$ cat src/rtl/pc_channel_sequencer_if.sv
// Handshake and mux-bus bundle between the point-triple source, the channel
// sequencer and the downstream one-hot 3-to-1 mux.
interface pc_channel_sequencer_if #(
  parameter int DATA_W = 8
);
  logic              in_valid;
  logic              in_ready;
  logic [DATA_W-1:0] in_n;
  logic [DATA_W-1:0] in_k;
  logic [DATA_W-1:0] in_m;
  logic [DATA_W-1:0] mux_inN;
  logic [DATA_W-1:0] mux_inK;
  logic [DATA_W-1:0] mux_inM;
  logic [2:0]        mux_sel;
  logic              out_valid;
  logic              out_last;
  logic              out_ready;

  modport master (
    input  in_valid, in_n, in_k, in_m, out_ready,
    output in_ready, mux_inN, mux_inK, mux_inM, mux_sel, out_valid, out_last
  );

  modport slave (
    output in_valid, in_n, in_k, in_m, out_ready,
    input  in_ready, mux_inN, mux_inK, mux_inM, mux_sel, out_valid, out_last
  );
endinterface

$ cat src/rtl/pc_channel_sequencer.sv
// Accepts one N/K/M byte triple per handshake, holds it on the mux inputs and
// walks a one-hot select N -> K -> M under downstream back-pressure.
module pc_channel_sequencer #(
  parameter int DATA_W = 8,
  parameter int CNT_W  = 16
) (
  input  logic                 clk,
  input  logic                 rst,
  pc_channel_sequencer_if.master bus,
  output logic [CNT_W-1:0]     triple_count
);

  typedef enum logic [1:0] {
    IDLE   = 2'd0,
    SEND_N = 2'd1,
    SEND_K = 2'd2,
    SEND_M = 2'd3
  } state_e;

  state_e            state_q, state_d;
  logic [DATA_W-1:0] n_q, n_d, k_q, k_d, m_q, m_d;
  logic [2:0]        sel_q, sel_d;
  logic              valid_q, valid_d;
  logic              last_q, last_d;
  logic [CNT_W-1:0]  count_q, count_d;
  logic              in_ready_s;
  logic              accept_s;

  // Upstream may hand over a triple when idle, or in the M beat that is completing now.
  always_comb begin
    in_ready_s = 1'b0;
    if (rst) begin
      in_ready_s = 1'b0;
    end else begin
      case (state_q)
        IDLE:    in_ready_s = 1'b1;
        SEND_M:  in_ready_s = bus.out_ready;
        default: in_ready_s = 1'b0;
      endcase
    end
  end

  assign accept_s = bus.in_valid & in_ready_s;

  // Next state, data capture and counter update; outputs are decoded from the next state.
  always_comb begin
    state_d = state_q;
    n_d     = n_q;
    k_d     = k_q;
    m_d     = m_q;
    count_d = count_q;
    sel_d   = 3'b000;
    valid_d = 1'b0;
    last_d  = 1'b0;

    case (state_q)
      IDLE: begin
        if (accept_s) begin
          n_d     = bus.in_n;
          k_d     = bus.in_k;
          m_d     = bus.in_m;
          state_d = SEND_N;
        end else begin
          state_d = IDLE;
        end
      end
      SEND_N: begin
        if (bus.out_ready) begin
          state_d = SEND_K;
        end else begin
          state_d = SEND_N;
        end
      end
      SEND_K: begin
        if (bus.out_ready) begin
          state_d = SEND_M;
        end else begin
          state_d = SEND_K;
        end
      end
      SEND_M: begin
        if (bus.out_ready) begin
          count_d = count_q + CNT_W'(1);
          if (accept_s) begin
            n_d     = bus.in_n;
            k_d     = bus.in_k;
            m_d     = bus.in_m;
            state_d = SEND_N;
          end else begin
            state_d = IDLE;
          end
        end else begin
          state_d = SEND_M;
        end
      end
      default: begin
        state_d = IDLE;
      end
    endcase

    // A stalled beat keeps state_d == state_q, so the decoded outputs hold too.
    case (state_d)
      IDLE: begin
        sel_d   = 3'b000;
        valid_d = 1'b0;
        last_d  = 1'b0;
      end
      SEND_N: begin
        sel_d   = 3'b001;
        valid_d = 1'b1;
        last_d  = 1'b0;
      end
      SEND_K: begin
        sel_d   = 3'b010;
        valid_d = 1'b1;
        last_d  = 1'b0;
      end
      SEND_M: begin
        sel_d   = 3'b100;
        valid_d = 1'b1;
        last_d  = 1'b1;
      end
      default: begin
        sel_d   = 3'b000;
        valid_d = 1'b0;
        last_d  = 1'b0;
      end
    endcase
  end

  // State, data and registered output flops with synchronous reset.
  always_ff @(posedge clk) begin
    if (rst) begin
      state_q <= IDLE;
      n_q     <= {DATA_W{1'b0}};
      k_q     <= {DATA_W{1'b0}};
      m_q     <= {DATA_W{1'b0}};
      sel_q   <= 3'b000;
      valid_q <= 1'b0;
      last_q  <= 1'b0;
      count_q <= {CNT_W{1'b0}};
    end else begin
      state_q <= state_d;
      n_q     <= n_d;
      k_q     <= k_d;
      m_q     <= m_d;
      sel_q   <= sel_d;
      valid_q <= valid_d;
      last_q  <= last_d;
      count_q <= count_d;
    end
  end

  assign bus.in_ready  = in_ready_s;
  assign bus.mux_inN   = n_q;
  assign bus.mux_inK   = k_q;
  assign bus.mux_inM   = m_q;
  assign bus.mux_sel   = sel_q;
  assign bus.out_valid = valid_q;
  assign bus.out_last  = last_q;
  assign triple_count  = count_q;

endmodule

$ cat src/flat_wrapper.sv
// flat-port wrapper written by rule: the top's interface ports become plain ports
module pc_channel_sequencer_flat 
#(
  parameter int DATA_W = 8,
  parameter int CNT_W  = 16
)
  (clk, rst, triple_count, bus_in_valid, bus_in_n, bus_in_k, bus_in_m, bus_out_ready, bus_in_ready, bus_mux_inN, bus_mux_inK, bus_mux_inM, bus_mux_sel, bus_out_valid, bus_out_last);
  pc_channel_sequencer_if #(.DATA_W(DATA_W)) bus_i ();
  input  logic clk;
  input  logic rst;
  output logic [CNT_W-1:0] triple_count;
  input wire logic [$bits(bus_i.in_valid)-1:0] bus_in_valid;
  input wire logic [$bits(bus_i.in_n)-1:0] bus_in_n;
  input wire logic [$bits(bus_i.in_k)-1:0] bus_in_k;
  input wire logic [$bits(bus_i.in_m)-1:0] bus_in_m;
  input wire logic [$bits(bus_i.out_ready)-1:0] bus_out_ready;
  output wire logic [$bits(bus_i.in_ready)-1:0] bus_in_ready;
  output wire logic [$bits(bus_i.mux_inN)-1:0] bus_mux_inN;
  output wire logic [$bits(bus_i.mux_inK)-1:0] bus_mux_inK;
  output wire logic [$bits(bus_i.mux_inM)-1:0] bus_mux_inM;
  output wire logic [$bits(bus_i.mux_sel)-1:0] bus_mux_sel;
  output wire logic [$bits(bus_i.out_valid)-1:0] bus_out_valid;
  output wire logic [$bits(bus_i.out_last)-1:0] bus_out_last;
  assign bus_i.in_valid = bus_in_valid;
  assign bus_i.in_n = bus_in_n;
  assign bus_i.in_k = bus_in_k;
  assign bus_i.in_m = bus_in_m;
  assign bus_i.out_ready = bus_out_ready;
  assign bus_in_ready = bus_i.in_ready;
  assign bus_mux_inN = bus_i.mux_inN;
  assign bus_mux_inK = bus_i.mux_inK;
  assign bus_mux_inM = bus_i.mux_inM;
  assign bus_mux_sel = bus_i.mux_sel;
  assign bus_out_valid = bus_i.out_valid;
  assign bus_out_last = bus_i.out_last;
  pc_channel_sequencer #(.DATA_W(DATA_W), .CNT_W(CNT_W)) u_core (.clk(clk), .rst(rst), .bus(bus_i), .triple_count(triple_count));
endmodule
$ cat config.mk
export PLATFORM = asap7
export DESIGN_NAME = pc_channel_sequencer_flat
export DESIGN_NICKNAME = d
export VERILOG_FILES = /design/src/rtl/pc_channel_sequencer_if.sv /design/src/rtl/pc_channel_sequencer.sv /design/src/flat_wrapper.sv
export SDC_FILE = /design/constraint.sdc
export NUM_CORES = 1
export LEC_CHECK = 0
export BUFFER_PORTS_ARGS = -buffer_cell BUFx2_ASAP7_75t_R
export CORE_MARGIN = 1
export CORE_UTILIZATION = 30
export CORNER = BC
export DETAILED_ROUTE_END_ITERATION = 6
export PLACE_DENSITY = 0.64
export SETUP_SLACK_MARGIN = 10.0
export SYNTH_ARGS = -nofsm -noshare
export SYNTH_HDL_FRONTEND = slang
export SYNTH_SLANG_ARGS = --single-unit
$ cat constraint.sdc
# times in ps, capacitances in fF
create_clock -name clk -period 480 [get_ports clk]
set_input_delay 24 -clock clk [delete_from_list [all_inputs] [get_ports clk]]
set_output_delay 24 -clock clk [all_outputs]
set_load 1 [all_outputs]
==> results.cfg, run 1 <==
[timing]
clock.fmax_ghz = 3.46
hold_viol_final = 0
worst_pin_slew_ps = 209
relSlewSlack = 0.347
setup_tns_ps = 0
final.setup_skew_ps = 4.45
setup_violations = 0
layout_min_cycle_time_ps = 289
rsz0062_at_grt = no
finalCritPeriodShare = 0.601
slew_violations = 0

[global_routing]
grt_pass1_wl_um = 987
grt_pass1_vias = 2274
grtUsageTotal = 0.0540
grt_max_degree = 47
gr-total-overflow = 0

[die]
die_height_um = 11.9
dieArea_um2 = 142
core_area_um2 = 96.1
io_pins = 74
rows = 36
die_x_um = 11.9
start_util = 0.308

[setup_path]
worstPathArrival_ps = 332
slowest_stage = NOR3x1
crit_path_end_kind = flip-flop
worstReg2RegStart = u_core.state_q[0]$_SDFF_PP0_
crit_fanout = 27
cp_cell_sequence = INVx1 > AND3x1 > AOI21x1 > NOR3x1 > AO21x1
timing_worst_setup_path_type = flip-flop to flip-flop
crit_family = simple AND/OR/NAND/NOR gates
critPathBufInv = 1
cp-startpoint = u_core.state_q[0]$_SDFF_PP0_
slowest_delay_ps = 91
worst_setup_path_start_kind = flip-flop
crit_path_end = u_core.bus.mux_inN[5]$_SDFFE_PP0P_
critical_path_depth = 5
reg2reg_slack_ps = 191
r2r-end = u_core.bus.mux_inN[5]$_SDFFE_PP0P_
r2r.worst_path.cells = 5
required_ps = 523

[synth]
synth_nets = 258
ys_types = 26
synth-main-ff-cell = DFFHQNx1
synth_warnings = 1
ys_ff_latch = 47
syn_inst = 230
avgSynthCellArea_um2 = 0.129
ys_seq_area_frac = 0.464
async_flop_share = 0
synth.cell_area_um2 = 29.6

[placed_design]
place_congestion = 0.530
port_buffers = 73
post_dp_cell_area_um2 = 35.8
dpl.hpwl_um = 436
dp.cells = 361

[power]
p_leak_nw = 24.5
power.total_mw = 0.308
pwr-share-seq = 0.522
p_int_mw = 0.228
clkPwrFrac = 0.323
p_per_area_mw_per_mm2 = 7920
peakVddDrop_mv = 1.95
p_comb_frac = 0.155
power_switching_mw = 0.0804
netSwitchingFraction = 0.261

[drt]
drtIter0Drc = 54
dr_wl_m4_um = 85
postRouteAntennaNets = 0
wl_m2_um = 230
via_per_inst = 5.57
routedWlPerCell_um = 1.52
drc_errors = 0
wl_m3_um = 262
drt_pre_antenna_iters = 3
drt-total-wl_um = 600
via_count = 2207

[cells_and_area]
finalNetCount = 351
diodes = 0
area_growth_pct = 31.7
layoutNonFillerInstCount = 396
num-fill-cells = 465
layout-drive-gt1-share = 0.488
design_area_um2 = 38.9

[clock_tree]
cts.sinks = 47
ctsHoldBuffers = 26
cts_buffers = 5
clk_pin_slew_worst_paths_ps = 39
ctsHtreeMaxLevel = 2
worstSkewPairLatency_ps = 42
cts_buffer_depth = 2
cts_root_buf = BUFx2
cts-resized-gates = 0
cts_tree = done
postCtsSetupBuffers = 0

[run]
maxCapViolations = 0

[worst_hold_path]
min_path_type = input port to flip-flop
holdPathStages = 3

[outcome]
outcome = finished, final reports clean
==> worst min-delay path: stages <==
cell,delay (ps)
BUFx2,10
BUFx2,12
AO21x1,14
==> worst min-delay path by stage <==
stage,to,start
after floorplan,u_core.bus.mux_inK[0]$_SDFFE_PP0P_,bus_in_k[0]
after global placement,u_core.bus.mux_inM[7]$_SDFFE_PP0P_,bus_in_m[7]
after detailed placement,u_core.bus.mux_inK[4]$_SDFFE_PP0P_,bus_in_k[4]
after CTS,u_core.bus.mux_inM[3]$_SDFFE_PP0P_,bus_in_m[3]
after global routing,u_core.bus.mux_inK[0]$_SDFFE_PP0P_,bus_in_k[0]
final,u_core.bus.mux_inM[7]$_SDFFE_PP0P_,bus_in_m[7]
==> power by group through the flow <==
stage / combinational [mW] / clock [mW] / sequential (mW)
finish: 0.0478 / 0.0995 / 0.161
global route: 0.0504 / 0.104 / 0.161
CTS: 0.0480 / 0.100 / 0.161
detailed placement: 0.0433 / 0 / 0.167
global placement: 0.0432 / 0 / 0.166
floorplan: 0.0309 / 0 / 0.165
==> layout by cell type (no fill, tap or decap), types with 3 or more instances in the layout <==
cell / synthesis / routed
XNOR2x1: 4 / 4
AO21x1: 25 / 25
XNOR2x2: 4 / 4
NAND2x1: 7 / 7
OAI21x1: 4 / 4
OR3x1: 6 / 6
AND3x1: 12 / 12
OR5x1: 3 / 3
OA21x2: 3 / 3
OR2x2: 4 / 4
BUFx2: 9 / 105
OR4x1: 3 / 3
INVx1: 50 / 50
DFFHQNx1: 47 / 47
AND2x4: 3 / 3
OA211x2: 27 / 27
AND2x2: 6 / 6
==> registers in the layout, summed over array words and instances, names as in the netlist <==
name / flops
u_core.bus.mux_inM: 8
u_core.bus.mux_inN: 8
u_core.triple_count: 16
u_core.bus.mux_sel: 3
u_core.bus.mux_inK: 8
u_core.bus.out_last: 1
u_core.state_q: 2
u_core.bus.out_valid: 1
==> metrics by stage <==
step                 util  worst slack [ps]  hold WS (ps)
floorplan               -               288          27.6
global placement    0.372               191          39.5
detailed placement  0.372               189          39.6
CTS                 0.405               191          1.32
global route        0.405               178         0.271
finish              0.405               191         0.631
==> final cells by class <==
class	instances	area, um^2	area share
Multi-Input combinational cell	118	12.4	0.319
Clock buffer	6	0.802	0.0206
Clock inverter	2	0.394	0.0101
Inverter	51	2.25	0.0577
Sequential cell	47	13.7	0.352
Timing Repair Buffer	100	7.29	0.187
Tap cell	72	2.10	0.0539
==> cells in the mapped netlist, types with 3 or more instances <==
| master | count | area share |
|---|---|---|
| AND2x4 | 3 | 0.015 |
| XNOR2x2 | 4 | 0.022 |
| OA21x2 | 3 | 0.010 |
| BUFx2 | 9 | 0.022 |
| OR2x2 | 4 | 0.012 |
| OR3x1 | 6 | 0.018 |
| OAI21x1 | 4 | 0.016 |
| AO21x1 | 25 | 0.074 |
| AND2x2 | 6 | 0.018 |
| INVx1 | 50 | 0.074 |
| OR5x1 | 3 | 0.012 |
| NAND2x1 | 7 | 0.021 |
| AND3x1 | 12 | 0.036 |
| XNOR2x1 | 4 | 0.024 |
| OA211x2 | 27 | 0.11 |
| OR4x1 | 3 | 0.010 |
| DFFHQNx1 | 47 | 0.46 |
| BUFx3 | 3 | 0.0089 |
==> cells by family after synthesis <==
logic type | share of synthesized area
buffers and inverters | 0.117
AO/OA/AOI/OAI | 0.211
AND/OR/NAND/NOR | 0.164
flip-flops | 0.464
XOR/XNOR | 0.0454
==> per-layer routing <==
layer | share of wire | track usage | vias to the layer above
M6 | 0 | 0 | 0
M1 | - | - | 933
M2 | 0.38 | 0.112 | 1109
M5 | 0.037 | 0.0126 | 0
M7 | 0 | 0 | -
M3 | 0.44 | 0.101 | 139
M4 | 0.14 | 0.0408 | 26
Power figures use the tool's default switching activity.
==> run 2: changes to the inputs <==
Settings changed: PLACE_DENSITY 0.64 to 0.66.
Clock period 480 ps to 250 ps, I/O delays scaled along.
==> results.cfg, run 2 (synthesized netlist as in run 1, its figures left out) <==
[clock_tree]
cts.sinks = 47
cts_root_buf = BUFx2
clk_pin_slew_worst_paths_ps = 33
worstSkewPairLatency_ps = 42
cts_tree = done
cts_buffer_depth = 2
cts_buffers = 5
ctsHtreeMaxLevel = 2

[drt]
postRouteAntennaNets = 0
drtIter0Drc = 69
drt_pre_antenna_iters = 3
via_per_inst = 5.68
drt-total-wl_um = 631
routedWlPerCell_um = 1.48
via_count = 2419
drc_errors = 0

[outcome]
outcome = finished, final reports clean

[timing]
setup_tns_ps = 0
setup_violations = 0
layout_min_cycle_time_ps = 229
finalCritPeriodShare = 0.915
hold_viol_final = 0
final.setup_skew_ps = 4.46
slew_violations = 0
rsz0062_at_grt = no
relSlewSlack = 0.682
clock.fmax_ghz = 4.37
worst_pin_slew_ps = 102

[setup_path]
worstPathArrival_ps = 216
required_ps = 238
timing_worst_setup_path_type = flip-flop to output port
crit_fanout = 25
crit_path_end_kind = output port
worst_setup_path_start_kind = flip-flop

[die]
core_area_um2 = 96.1
die_height_um = 11.9
io_pins = 74
rows = 36
die_x_um = 11.9
start_util = 0.308
dieArea_um2 = 142

[cells_and_area]
ff_latch_area_um2 = 13.7
layout-drive-gt1-share = 0.534
final_common_cell = BUFx2
area_growth_pct = 38.6
layout_common_cells = BUFx2, INVx1, DFFHQNx1
largest_register_ffs = 16
finalNetCount = 382
num-fill-cells = 462
diodes = 0
multiInputGateArea_um2 = 12.4

[power]
pwr-share-seq = 0.521
p_comb_frac = 0.179
netSwitchingFraction = 0.253
p_leak_nw = 25.9
power.total_mw = 0.591
p_int_mw = 0.442
clkPwrFrac = 0.301
p_per_area_mw_per_mm2 = 14400
peakVddDrop_mv = 4.25
power_switching_mw = 0.149

[global_routing]
grt_pass1_wl_um = 1030
grt_pass1_vias = 2304
grtUsageTotal = 0.0559
grt_max_degree = 27
gr-total-overflow = 0

[run]
maxCapViolations = 0

[worst_hold_path]
min_path_type = input port to flip-flop

[placed_design]
port_buffers = 73
dpl.hpwl_um = 434
place_congestion = 0.543
[run 2: changes by cell type in the layout (fill, tap and decap cells not counted)]
cell	previous run	this run
BUFx3	0	5
BUFx2	105	131
DFFHQNx1	47	46
CKINVDCx5p33	1	0
DFFHQNx2	0	1
[run 2: path summary, 6_finish.rpt]
kind                                        start  cells after the start                                   end  slack (ps)
max reg2reg   u_core.triple_count[2]$_SDFFE_PP0P_                      5   u_core.triple_count[8]$_SDFFE_PP0P_          48
min reg2reg  u_core.triple_count[10]$_SDFFE_PP0P_                      2  u_core.triple_count[11]$_SDFFE_PP0P_          49
max                  u_core.state_q[1]$_SDFF_PP0_                      6                          bus_in_ready          21
min                                   bus_in_m[2]                      4    u_core.bus.mux_inM[2]$_SDFFE_PP0P_           5
[run 2: through the flow]
step / cell area, um^2 / setup WS (ps) / utilization / std cells / hold WS (ps)
3_3_place_gp: 36.2 / 48.9 / 0.377 / 366 / 27.9
2_1_floorplan: 29.6 / 57.8 / - / 230 / 16.1
4_1_cts: 40.9 / 16.3 / 0.426 / 425 / 0.577
5_1_grt: 41.0 / 12.8 / 0.427 / 426 / 2.65
6_report: 41.0 / 21.3 / 0.427 / 426 / 4.54
3_5_place_dp: 36.2 / 48.0 / 0.377 / 366 / 28.0
[run 2: worst max-delay path, stage by stage (launching register included)]
cell and delay, ps:
DFFHQNx2 61, INVx2 17, AND3x1 24, AOI21x1 13, BUFx3 30, NOR2x1 12, BUFx2 16
[run 2: what timing repair did]
action,in CTS,in global routing
endpoints found under the setup margin,0,1
hold endpoints to repair,28,1
setup buffers,0,0
hold buffers,52,1
gates resized for setup,0,1
[run 2: metal layers]
metal  share of wire  track usage  vias up  routed length (um)
M4              0.15       0.0405       26                  94
M3              0.44        0.105      156                 280
M2              0.37        0.117     1245                 233
M7                 0            0        -                   0
M5             0.035       0.0126        0                  22
M1                 -            -      992                   -
M6                 0            0        0                   0
[run 2: power by group through the flow]
stage                     Clock [mW]  Sequential (mW)  Combinational (mW)
final                          0.178            0.308               0.106
after floorplan                    0            0.317              0.0593
after global placement             0            0.319              0.0871
after CTS                      0.180            0.308               0.105
after detailed placement           0            0.319              0.0873
after global routing           0.188            0.309               0.111
[run 2: area by class of cell]
type,count,area share
Sequential cell,47,0.335
Multi-Input combinational cell,118,0.303
Timing Repair Buffer,131,0.235
Inverter,51,0.0548
Tap cell,72,0.0512
Clock buffer,6,0.0196
Clock inverter,1,0.00178
==> run 3: changes to the inputs <==
Settings changed: GPL_ROUTABILITY_DRIVEN set to 0, PLACE_DENSITY 0.66 to 0.64.
Clock period 250 ps to 285 ps, I/O delays scaled along.
==> results.cfg, run 3 (synthesized netlist as in run 1, its figures left out) <==
[outcome]
outcome = finished, final reports clean

[cells_and_area]
multiInputGateArea_um2 = 12.4
finalNetCount = 380
largest_register_ffs = 16
final_common_cell = BUFx2
num-fill-cells = 483
layout-drive-gt1-share = 0.530
layout_common_cells = BUFx2, INVx1, DFFHQNx1
diodes = 0
area_growth_pct = 38.4
fin_util = 0.426
ff_latch_area_um2 = 13.7

[run]
maxCapViolations = 0

[clock_tree]
clk_pin_slew_worst_paths_ps = 34
cts_tree = done
worstSkewPairLatency_ps = 42
cts-resized-gates = 0
cts.sinks = 47
postCtsSetupBuffers = 0
cts_root_buf = BUFx2
cts_buffer_depth = 2
ctsHoldBuffers = 52
cts_buffers = 5
ctsHtreeMaxLevel = 2

[setup_path]
crit_path_end_kind = output port
worst_setup_path_start_kind = flip-flop
worstReg2RegStart = u_core.state_q[0]$_SDFF_PP0_
timing_worst_setup_path_type = flip-flop to output port
cp-startpoint = u_core.state_q[0]$_SDFF_PP0_
worstPathArrival_ps = 222
crit_fanout = 26
required_ps = 271

[timing]
worst_pin_slew_ps = 163
rsz0062_at_grt = no
relSlewSlack = 0.491
finalCritPeriodShare = 0.829
final.setup_skew_ps = 4.03
layout_min_cycle_time_ps = 236
setup_violations = 0
clock.fmax_ghz = 4.23
setup_tns_ps = 0
holdWs_ps = 5.64
slew_violations = 0
hold_viol_final = 0

[global_routing]
grt_max_degree = 37
grt_pass1_wl_um = 1080
grtUsageTotal = 0.0578
gr-total-overflow = 0
grt_pass1_vias = 2416

[die]
io_pins = 74
dieArea_um2 = 142
die_x_um = 11.9
die_height_um = 11.9
start_util = 0.308
core_area_um2 = 96.1
rows = 36

[drt]
routedWlPerCell_um = 1.50
via_per_inst = 5.61
drt_pre_antenna_iters = 3
via_count = 2385
postRouteAntennaNets = 0
drc_errors = 0
drt-total-wl_um = 638
drtIter0Drc = 43

[power]
p_leak_nw = 25.8
peakVddDrop_mv = 4.47
p_per_area_mw_per_mm2 = 13000

[placed_design]
dpl.hpwl_um = 437
port_buffers = 73

[worst_hold_path]
min_path_type = input port to flip-flop
hp-start = bus_in_m[3]
run 3: cell count changes in the layout (fill, tap and decap cells not counted):
cell / delta
INVx5: +1
BUFx3: -2
BUFx4f: +1
DFFHQNx1: +1
INVx3: -1
DFFHQNx2: -1
run 3: power by group:
group          internal [mW]  total (mW)  switching (mW)
registers              0.265       0.271         0.00588
clock network         0.0826       0.171          0.0880
logic                 0.0489      0.0905          0.0416
run 3: final timing paths:
| check | endpoint | slack [ps] | depth (start not counted) |
|---|---|---|---|
| worst max-delay path | bus_in_ready | 49 | 6 |
| worst min-delay path | u_core.bus.mux_inM[3]$_SDFFE_PP0P_ | 6 | 4 |
| worst max register to register | u_core.bus.mux_inN[5]$_SDFFE_PP0P_ | 67 | 5 |
| worst min register to register | u_core.triple_count[3]$_SDFFE_PP0P_ | 50 | 2 |
run 3: metal layers:
metal  routed length [um]  global-route usage
M7                      0                   0
M6                      0                   0
M5                     21              0.0120
M4                     87              0.0399
M3                    283               0.112
M2                    245               0.120
run 3: critical path, cell delays in order (launching register included):
cell and delay, ps:
DFFHQNx1 60, INVx1 23, AND3x1 26, AOI21x1 11
BUFx3 31, NOR2x1 11, BUFx2 15
run 3: area by class of cell:
class                           instances  area share
Sequential cell                        47       0.335
Inverter                               51      0.0549
Clock buffer                            7      0.0224
Multi-Input combinational cell        118       0.303
Tap cell                               72      0.0513
Timing Repair Buffer                  129       0.231
Clock inverter                          1     0.00249
run 3: through the flow:
stage          setup slack, ps  std cells  total power [mW]  area (um^2)
2_1_floorplan             92.8        230             0.330         29.6
3_3_place_gp              70.2        364             0.355         36.0
3_5_place_dp              69.4        364             0.355         36.0
4_1_cts                   44.9        424             0.536         40.9
5_1_grt                   35.2        425             0.549         40.9
6_report                  48.7        425             0.532         40.9
